`src/rtl/shift_serializer_if.sv`:
```
// Parallel-load / serial-out bus for shift_serializer.
// Master offers words and observes the serial stream.
interface shift_serializer_if #(
    parameter int WIDTH = 8
);
    logic             load_valid;
    logic [WIDTH-1:0] data_in;
    logic             load_ready;
    logic             out;
    logic             out_valid;
    logic             done;

    modport master (
        output load_valid,
        output data_in,
        input  load_ready,
        input  out,
        input  out_valid,
        input  done
    );

    modport slave (
        input  load_valid,
        input  data_in,
        output load_ready,
        output out,
        output out_valid,
        output done
    );
endinterface

```
`src/rtl/shift_serializer.sv`:
```
// LSB-first parallel-to-serial converter with back-to-back word loading.
// Define SHIFT_SERIALIZER_PARITY_EN to append an even-parity bit per frame.
module shift_serializer #(
    parameter int WIDTH = 8
) (
    input logic               clk,
    input logic               reset,
    input logic               shift,
    shift_serializer_if.slave bus
);
    localparam int CW = $clog2(WIDTH + 1);
    localparam logic [CW-1:0] LAST = CW'(WIDTH - 1);

    typedef enum logic [1:0] {
        IDLE   = 2'd0,
        SHIFT  = 2'd1
`ifdef SHIFT_SERIALIZER_PARITY_EN
        ,
        PARITY = 2'd2
`endif
    } state_t;

    state_t           state_q, state_d;
    logic [WIDTH-1:0] data_q, data_d;
    logic [CW-1:0]    cnt_q, cnt_d;
    logic             accept;
`ifdef SHIFT_SERIALIZER_PARITY_EN
    logic             par_q, par_d;
`endif

    // Next-state and output decode; a word accepted on the final
    // frame bit overrides the return to IDLE.
    always_comb begin
        state_d        = state_q;
        data_d         = data_q;
        cnt_d          = cnt_q;
`ifdef SHIFT_SERIALIZER_PARITY_EN
        par_d          = par_q;
`endif
        bus.out        = 1'b0;
        bus.out_valid  = 1'b0;
        bus.done       = 1'b0;
        bus.load_ready = 1'b0;
        accept         = 1'b0;

        unique case (state_q)
            IDLE: begin
                bus.load_ready = 1'b1;
            end
            SHIFT: begin
                bus.out       = data_q[0];
                bus.out_valid = 1'b1;
`ifndef SHIFT_SERIALIZER_PARITY_EN
                bus.done       = (cnt_q == LAST) && shift;
                bus.load_ready = bus.done;
`endif
                if (shift) begin
                    if (cnt_q == LAST) begin
`ifdef SHIFT_SERIALIZER_PARITY_EN
                        state_d = PARITY;
`else
                        state_d = IDLE;
`endif
                    end else begin
                        cnt_d  = cnt_q + CW'(1);
                        data_d = {1'b0, data_q[WIDTH-1:1]};
                    end
                end
            end
`ifdef SHIFT_SERIALIZER_PARITY_EN
            PARITY: begin
                bus.out        = par_q;
                bus.out_valid  = 1'b1;
                bus.done       = shift;
                bus.load_ready = shift;
                if (shift) begin
                    state_d = IDLE;
                end
            end
`endif
            default: begin
                state_d = IDLE;
            end
        endcase

        accept = bus.load_valid && bus.load_ready;
        if (accept) begin
            state_d = SHIFT;
            data_d  = bus.data_in;
            cnt_d   = '0;
`ifdef SHIFT_SERIALIZER_PARITY_EN
            par_d   = ^bus.data_in;
`endif
        end
    end

    // State, shift register and bit counter; reset discards any frame.
    always_ff @(posedge clk) begin
        if (reset) begin
            state_q <= IDLE;
            data_q  <= '0;
            cnt_q   <= '0;
`ifdef SHIFT_SERIALIZER_PARITY_EN
            par_q   <= 1'b0;
`endif
        end else begin
            state_q <= state_d;
            data_q  <= data_d;
            cnt_q   <= cnt_d;
`ifdef SHIFT_SERIALIZER_PARITY_EN
            par_q   <= par_d;
`endif
        end
    end
endmodule

```
`src/flat_wrapper.sv`:
```
// flat-port wrapper written by rule: the top's interface ports become plain ports
module shift_serializer_flat 
#(
    parameter int WIDTH = 8
)
  (clk, reset, shift, bus_load_valid, bus_data_in, bus_load_ready, bus_out, bus_out_valid, bus_done);
  shift_serializer_if #(.WIDTH(WIDTH)) bus_i ();
  input logic clk;
  input logic reset;
  input logic shift;
  input wire logic [$bits(bus_i.load_valid)-1:0] bus_load_valid;
  input wire logic [$bits(bus_i.data_in)-1:0] bus_data_in;
  output wire logic [$bits(bus_i.load_ready)-1:0] bus_load_ready;
  output wire logic [$bits(bus_i.out)-1:0] bus_out;
  output wire logic [$bits(bus_i.out_valid)-1:0] bus_out_valid;
  output wire logic [$bits(bus_i.done)-1:0] bus_done;
  assign bus_i.load_valid = bus_load_valid;
  assign bus_i.data_in = bus_data_in;
  assign bus_load_ready = bus_i.load_ready;
  assign bus_out = bus_i.out;
  assign bus_out_valid = bus_i.out_valid;
  assign bus_done = bus_i.done;
  shift_serializer #(.WIDTH(WIDTH)) u_core (.clk(clk), .reset(reset), .shift(shift), .bus(bus_i));
endmodule
```
`config.mk`:
```
export PLATFORM = asap7
export DESIGN_NAME = shift_serializer_flat
export DESIGN_NICKNAME = d
export VERILOG_FILES = /design/src/rtl/shift_serializer_if.sv /design/src/rtl/shift_serializer.sv /design/src/flat_wrapper.sv
export SDC_FILE = /design/constraint.sdc
export NUM_CORES = 1
export LEC_CHECK = 0
export BUFFER_PORTS_ARGS = -buffer_cell BUFx2_ASAP7_75t_R
export CAP_MARGIN = 20
export CELL_PAD_IN_SITES_DETAIL_PLACEMENT = 1
export CELL_PAD_IN_SITES_GLOBAL_PLACEMENT = 1
export CORE_AREA = 1 1 6.3 6.5
export CORNER = TC
export CTS_BUF_LIST = BUFx2_ASAP7_75t_R BUFx4_ASAP7_75t_R BUFx8_ASAP7_75t_R
export CTS_CLUSTER_DIAMETER = 30
export DETAILED_ROUTE_END_ITERATION = 16
export DIE_AREA = 0 0 7.3 7.5
export GPL_TIMING_DRIVEN = 1
export PLACE_DENSITY = 0.74
export SLEW_MARGIN = 25
export SYNTH_ARGS = -nofsm -noshare
export SYNTH_HDL_FRONTEND = slang
export SYNTH_SLANG_ARGS = --single-unit
```
`constraint.sdc`:
```
# times in ps, capacitances in fF
create_clock -name clk -period 230 [get_ports clk]
set_clock_uncertainty 20 [all_clocks]
set_input_delay 11.5 -clock clk [delete_from_list [all_inputs] [get_ports clk]]
set_output_delay 11.5 -clock clk [all_outputs]
set_load 0.5 [all_outputs]
```
**Word level (Yosys, flattened, before mapping)**

Cells that the tools add are included.

- Add/sub/neg operators: 1
- Equality and inequality tests: 8
- Muxes and demuxes: 12
- Bitwise operators: 2
- Reductions and logical operators: 10

Operators by type and width:

| operator | count |
|---|---|
| $mux W8 | 4 |
| $reduce_and A3 Y1 | 4 |
| $ne A2 B1 Y1 const B | 3 |
| $add A4 B1 Y4 const B | 1 |
| $eq A4 B3 Y1 const B | 1 |
| $mux W1 | 4 |
| $mux W2 | 2 |
| $pmux W2 S2 | 1 |
| $reduce_bool A2 Y1 | 2 |
| $ne A3 B1 Y1 const B | 1 |
| $ne A3 B2 Y1 const B | 1 |
| $eq A2 B1 Y1 const B | 1 |
| $logic_and A1 B1 Y1 | 2 |
| $logic_not A2 Y1 | 1 |
| $ne A2 B2 Y1 const B | 1 |
| $not A1 Y1 | 2 |
| $pmux W1 S2 | 1 |
| $reduce_or A2 Y1 | 1 |

- Register bits: 14
- Input port bits: 12
- Output and inout bits: 4
- Word-level logic and storage cells: 37

**Longest topological paths before layout**

- Word-level depth: 6
- Gate-level depth with buffers: 5

**Least setup slack after synthesis**

Ideal clock, no wire load.

- Kind: register -> register
- From: reg u_core.cnt_q[0]
- To: reg u_core.data_q[7]
- Setup time: 20.6 ps
- Arrival time: 206.4 ps
- Required time: 189.4 ps
- Path slack: -17.0 ps
- Stages on the path, launching flop included: 6
- Path buffers: 1
- Clock period less this slack: 247.0 ps
- Cell sequence: DFFHQNx1 > OR2x2 > OR3x2 > BUFx6f > NAND2x1 > AND4x1

- Word-level cells in the longest chain between the ends: 6

Ends and longest elaborated chain:

| item | RTL line | RTL |
|---|---|---|
| start, declared | shift_serializer.sv:25 | `logic [CW-1:0] cnt_q, cnt_d;` |
| start signal, assigned | shift_serializer.sv:109 | `cnt_q <= cnt_d;` |
| $eq A4 B3 Y1 * | shift_serializer.sv:54, shift_serializer.sv:58 |  |
| $logic_and A1 B1 Y1 | shift_serializer.sv:54 | `bus.done = (cnt_q == LAST) && shift;` |
| $pmux W1 S2 | shift_serializer.sv:46 | `unique case (state_q)` |
| $logic_and A1 B1 Y1 | shift_serializer.sv:86 | `accept = bus.load_valid && bus.load_ready;` |
| $ne A2 B1 Y1 (no source line) or $reduce_bool A2 Y1 (tied branches) | - |  |
| $reduce_and A3 Y1 (no source line) | - |  |
| end signal, assigned | shift_serializer.sv:108 | `data_q <= data_d;` |
| end, declared | shift_serializer.sv:24 | `logic [WIDTH-1:0] data_q, data_d;` |

Every way passes the cells marked *; elsewhere a longest branch is shown, timed or not.
A chain may end at the register's enable or synchronous reset.

**Worst setup path after layout**

- From: reg u_core.cnt_q[0]
- To: out bus_load_ready

- Word-level cells in the longest chain between the ends: 3

Ends and longest elaborated chain:

| item | RTL line | RTL |
|---|---|---|
| $eq A4 B3 Y1 | shift_serializer.sv:54 |  |
| $logic_and A1 B1 Y1 | shift_serializer.sv:54 |  |
| $pmux W1 S2 | shift_serializer.sv:46 |  |
| end, declared | flat_wrapper.sv:13 | `output wire logic [$bits(bus_i.load_ready)-1:0] bus_load_ready;` |

No other way between the ends.

==> flow_summary_export.csv <==
group,metric,value,unit
global_route,gr-usage-m2,11.83,%
worst_setup_path,crit_fanout,3,
final_layout,final_nets,147,
status,status,"finished, violations left",
sta,clock.fmax,3965,MHz
sta,slew_headroom,73.39,%
drt,routedWlPerCell,1.414,µm
logic_synthesis,synth_seq_cells,13,
logic_synthesis,syn-num-nets,91,
drt,remaining_drc_errors,0,
global_route,m3_usage,12.03,%
worst_setup_path,cp.arrival,221,ps
power_and_ir_drop,p_clk_share,26.6,%
job,max_cap_viol_count,0,
sta,timing.final.crit_period,252.2,ps
final_layout,layout_commonest_cell,"BUFx2",
place,place_ws,-9.851,ps
worst_setup_path,worstReg2RegEnd,"u_core.data_q[1]",
logic_synthesis,synth.avg_cell_area,0.1294,µm²
drt,drtPass1Iterations,2,
clocking,clk_latency,42,ps
worst_setup_path,reg2reg_from,"u_core.cnt_q[0]",
clocking,numClockSinks,13,
die,die_area,54.75,µm²
logic_synthesis,synth_warnings,1,
clocking,path_clk_slew,25,ps
die,start_util,36.14,%
sta,finalSetupViolations,11,
worst_setup_path,criticalPathCategory,"reg -> out",
clocking,cts_max_level,1,
logic_synthesis,synthCells,79,
sta,rsz0062_at_grt,"yes",
clocking,cts_made_buffers,3,
global_route,grt_pass1_wl,406,µm
logic_synthesis,synthesis.area,10.22,µm²
power_and_ir_drop,max-vdd-ir-drop,0.005607,V
worst_setup_path,end_kind,"output pin",
power_and_ir_drop,p_comb_share,24.0,%
worst_setup_path,path_cells,"OR2x2, OR3x2, BUFx6f, OAI21x1, BUFx3",
final_layout,mostFrequentLayoutCells,"BUFx2, BUFx3, DFFHQNx1, INVx1",
die,die_x,7.300,µm
sta,worst_pin_slew,85.17,ps
die,core,28.29,µm²
hold_path,hold_end,"u_core.data_q[1]",
sta,hold_viol_final,0,
sta,min_period_over_period,109.7,%
worst_setup_path,reg2reg_depth,6,
power_and_ir_drop,p_sw,0.04047,mW
worst_setup_path,path_delay_family,"simple AND/OR/NAND/NOR gates",
sta,tns,-139.6,ps
logic_synthesis,synthDistinctLibCells,24,
die,num_rows,20,
worst_setup_path,path_buf_inv,2,
die,die_h,7.500,µm
worst_setup_path,start_kind,"register",
final_layout,final_util,55.93,%
die,io_pins,16,
drt,dr.first_iter.drc_count,24,
clocking,root_buffer,"BUFx2",
global_route,grt-busiest-layer,"M3",
drt,routed_wirelength,246,µm
place,hpwl,161.1,µm
clocking,cts_tree,"done",
hold_path,hold_path.class,"in -> reg",
drt,vias,923,
logic_synthesis,synth_seq_area_share,37.09,%
place,placed_area,13.17,µm²
place,io_buffer_count,15,
worst_setup_path,cp_data_required_time,199,ps
hold_path,hold-path-cell-count,4,
worst_setup_path,cp_num_cells,5,
power_and_ir_drop,leakagePower,14.58,nW
sta,slew_violations,0,
global_route,grt_pass1_vias,926,
power_and_ir_drop,seq_power_share,49.4,%
final_layout,syn_to_final_growth,54.77,%
drt,ant_nets,0,
worst_setup_path,cpPeakStageDelay,59,ps
power_and_ir_drop,p_int,0.1112,mW
worst_setup_path,critPathSlowestCell,"DFFHQNx1",
worst_setup_path,reg2reg_slack,-16,ps
drt,viasPerCell,5.305,
final_layout,antenna_cells,0,
hold_path,min_from,"bus_data_in[1]",
final_layout,drive_gt1_share,52.24,%
power_and_ir_drop,swShare,26.69,%
power_and_ir_drop,power_density,9585,nW/µm²
power_and_ir_drop,p_total,0.1516,mW
global_route,m4_usage,1.900,%
status,violations,"negative setup slack",
final_layout,post-route-cell-area,15.82,µm²
global_route,gr-total-overflow,0,
global_route,track_usage,5.746,%
global_route,grt_max_degree,16,
sta,timing.final.ws_setup,-22.23,ps
clocking,clockBufferDepth,2,
place,gp_congestion,0.4626,
## registers in the layout, indices dropped and copies added, names as in the netlist
register	cells
u_core.cnt_q	4
u_core.state_q	1
u_core.data_q	8
## kinds of logic after synthesis
family,synth area share (%)
AO/OA/AOI/OAI,24.39
flip-flops,37.09
buffers and inverters,10.13
AND/OR/NAND/NOR,28.39
## routing by layer
metal | vias to the layer above | wire length [µm] | part of all wire (%)
M7 | - | 0 | 0
M6 | 0 | 0 | 0
M5 | 0 | 7 | 2.8
M4 | 9 | 17 | 6.9
M3 | 38 | 131 | 53
M2 | 488 | 90 | 37
M1 | 388 | - | -
## synthesized netlist by cell type
cell type / instances / area [µm²]
OA22x2: 1 / 0.1458
NAND2x1: 6 / 0.5249
NAND3x1: 7 / 1.123
OR4x1: 1 / 0.1021
OR2x2: 1 / 0.08748
NOR2x1: 2 / 0.1750
OA21x2: 1 / 0.1021
BUFx2: 1 / 0.07290
OR3x1: 3 / 0.2624
AOI21x1: 2 / 0.2333
OA211x2: 3 / 0.3499
INVx1: 12 / 0.5249
AND3x1: 2 / 0.1750
BUFx3: 1 / 0.08748
AND4x1: 1 / 0.1021
AND2x2: 1 / 0.08748
NOR3x1: 1 / 0.1604
AO21x1: 7 / 0.6124
OAI21x1: 2 / 0.2333
INVx2: 1 / 0.05832
OR3x2: 1 / 0.1021
DFFHQNx1: 13 / 3.791
BUFx6f: 2 / 0.2916
AO32x1: 7 / 0.8165
## worst max path at each step
stage	startpoint	end	slack, ps
6_report	u_core.cnt_q[0]	bus_load_ready	-22
4_1_cts	u_core.cnt_q[0]	bus_load_ready	-23
3_3_place_gp	u_core.cnt_q[1]	u_core.data_q[0]	-6
3_5_place_dp	u_core.cnt_q[1]	u_core.data_q[5]	-10
5_1_grt	u_core.cnt_q[0]	bus_load_ready	-28
2_1_floorplan	u_core.cnt_q[0]	u_core.data_q[7]	-15
## cell type report
type	count	area, µm²
fill	223	12.47
inverter	13	0.5832
clock buffer	4	0.2916
tap	40	1.166
timing repair buffer	55	4.520
multi-input combinational	49	5.468
sequential	13	3.791
## worst reg2reg max path, delay by kind of cell (launching register included)
kind	cells	stage delay, ps
AO/OA/AOI/OAI	2	50
flip-flops	1	59
buffers and inverters	2	47
AND/OR/NAND/NOR	2	68
## power by group through the flow
stage	logic, mW	clock network [mW]	registers, mW
floorplan	0.0186	0	0.0779
global placement	0.0274	0	0.0779
detailed placement	0.0279	0	0.0780
CTS	0.0355	0.0408	0.0748
global route	0.0382	0.0430	0.0750
finish	0.0365	0.0403	0.0749
## timing repair
action / in CTS / in global routing
pin swaps: 3 / 3
setup endpoints to repair: 13 / 11
gates cloned: 1 / 0
gates resized for setup: 6 / 0
hold buffers: 21 / 1
hold endpoints to repair: 9 / 1
setup buffers: 4 / 2
## stage by stage
step / std cells / hold WS (ps)
after detailed placement: 141 / 8.634
after global routing: 174 / -1.582
final: 174 / 0.5601
after CTS: 171 / 0.09949
after global placement: 141 / 8.508
after floorplan: 79 / -13.79
(Power assumes the default switching activity.)
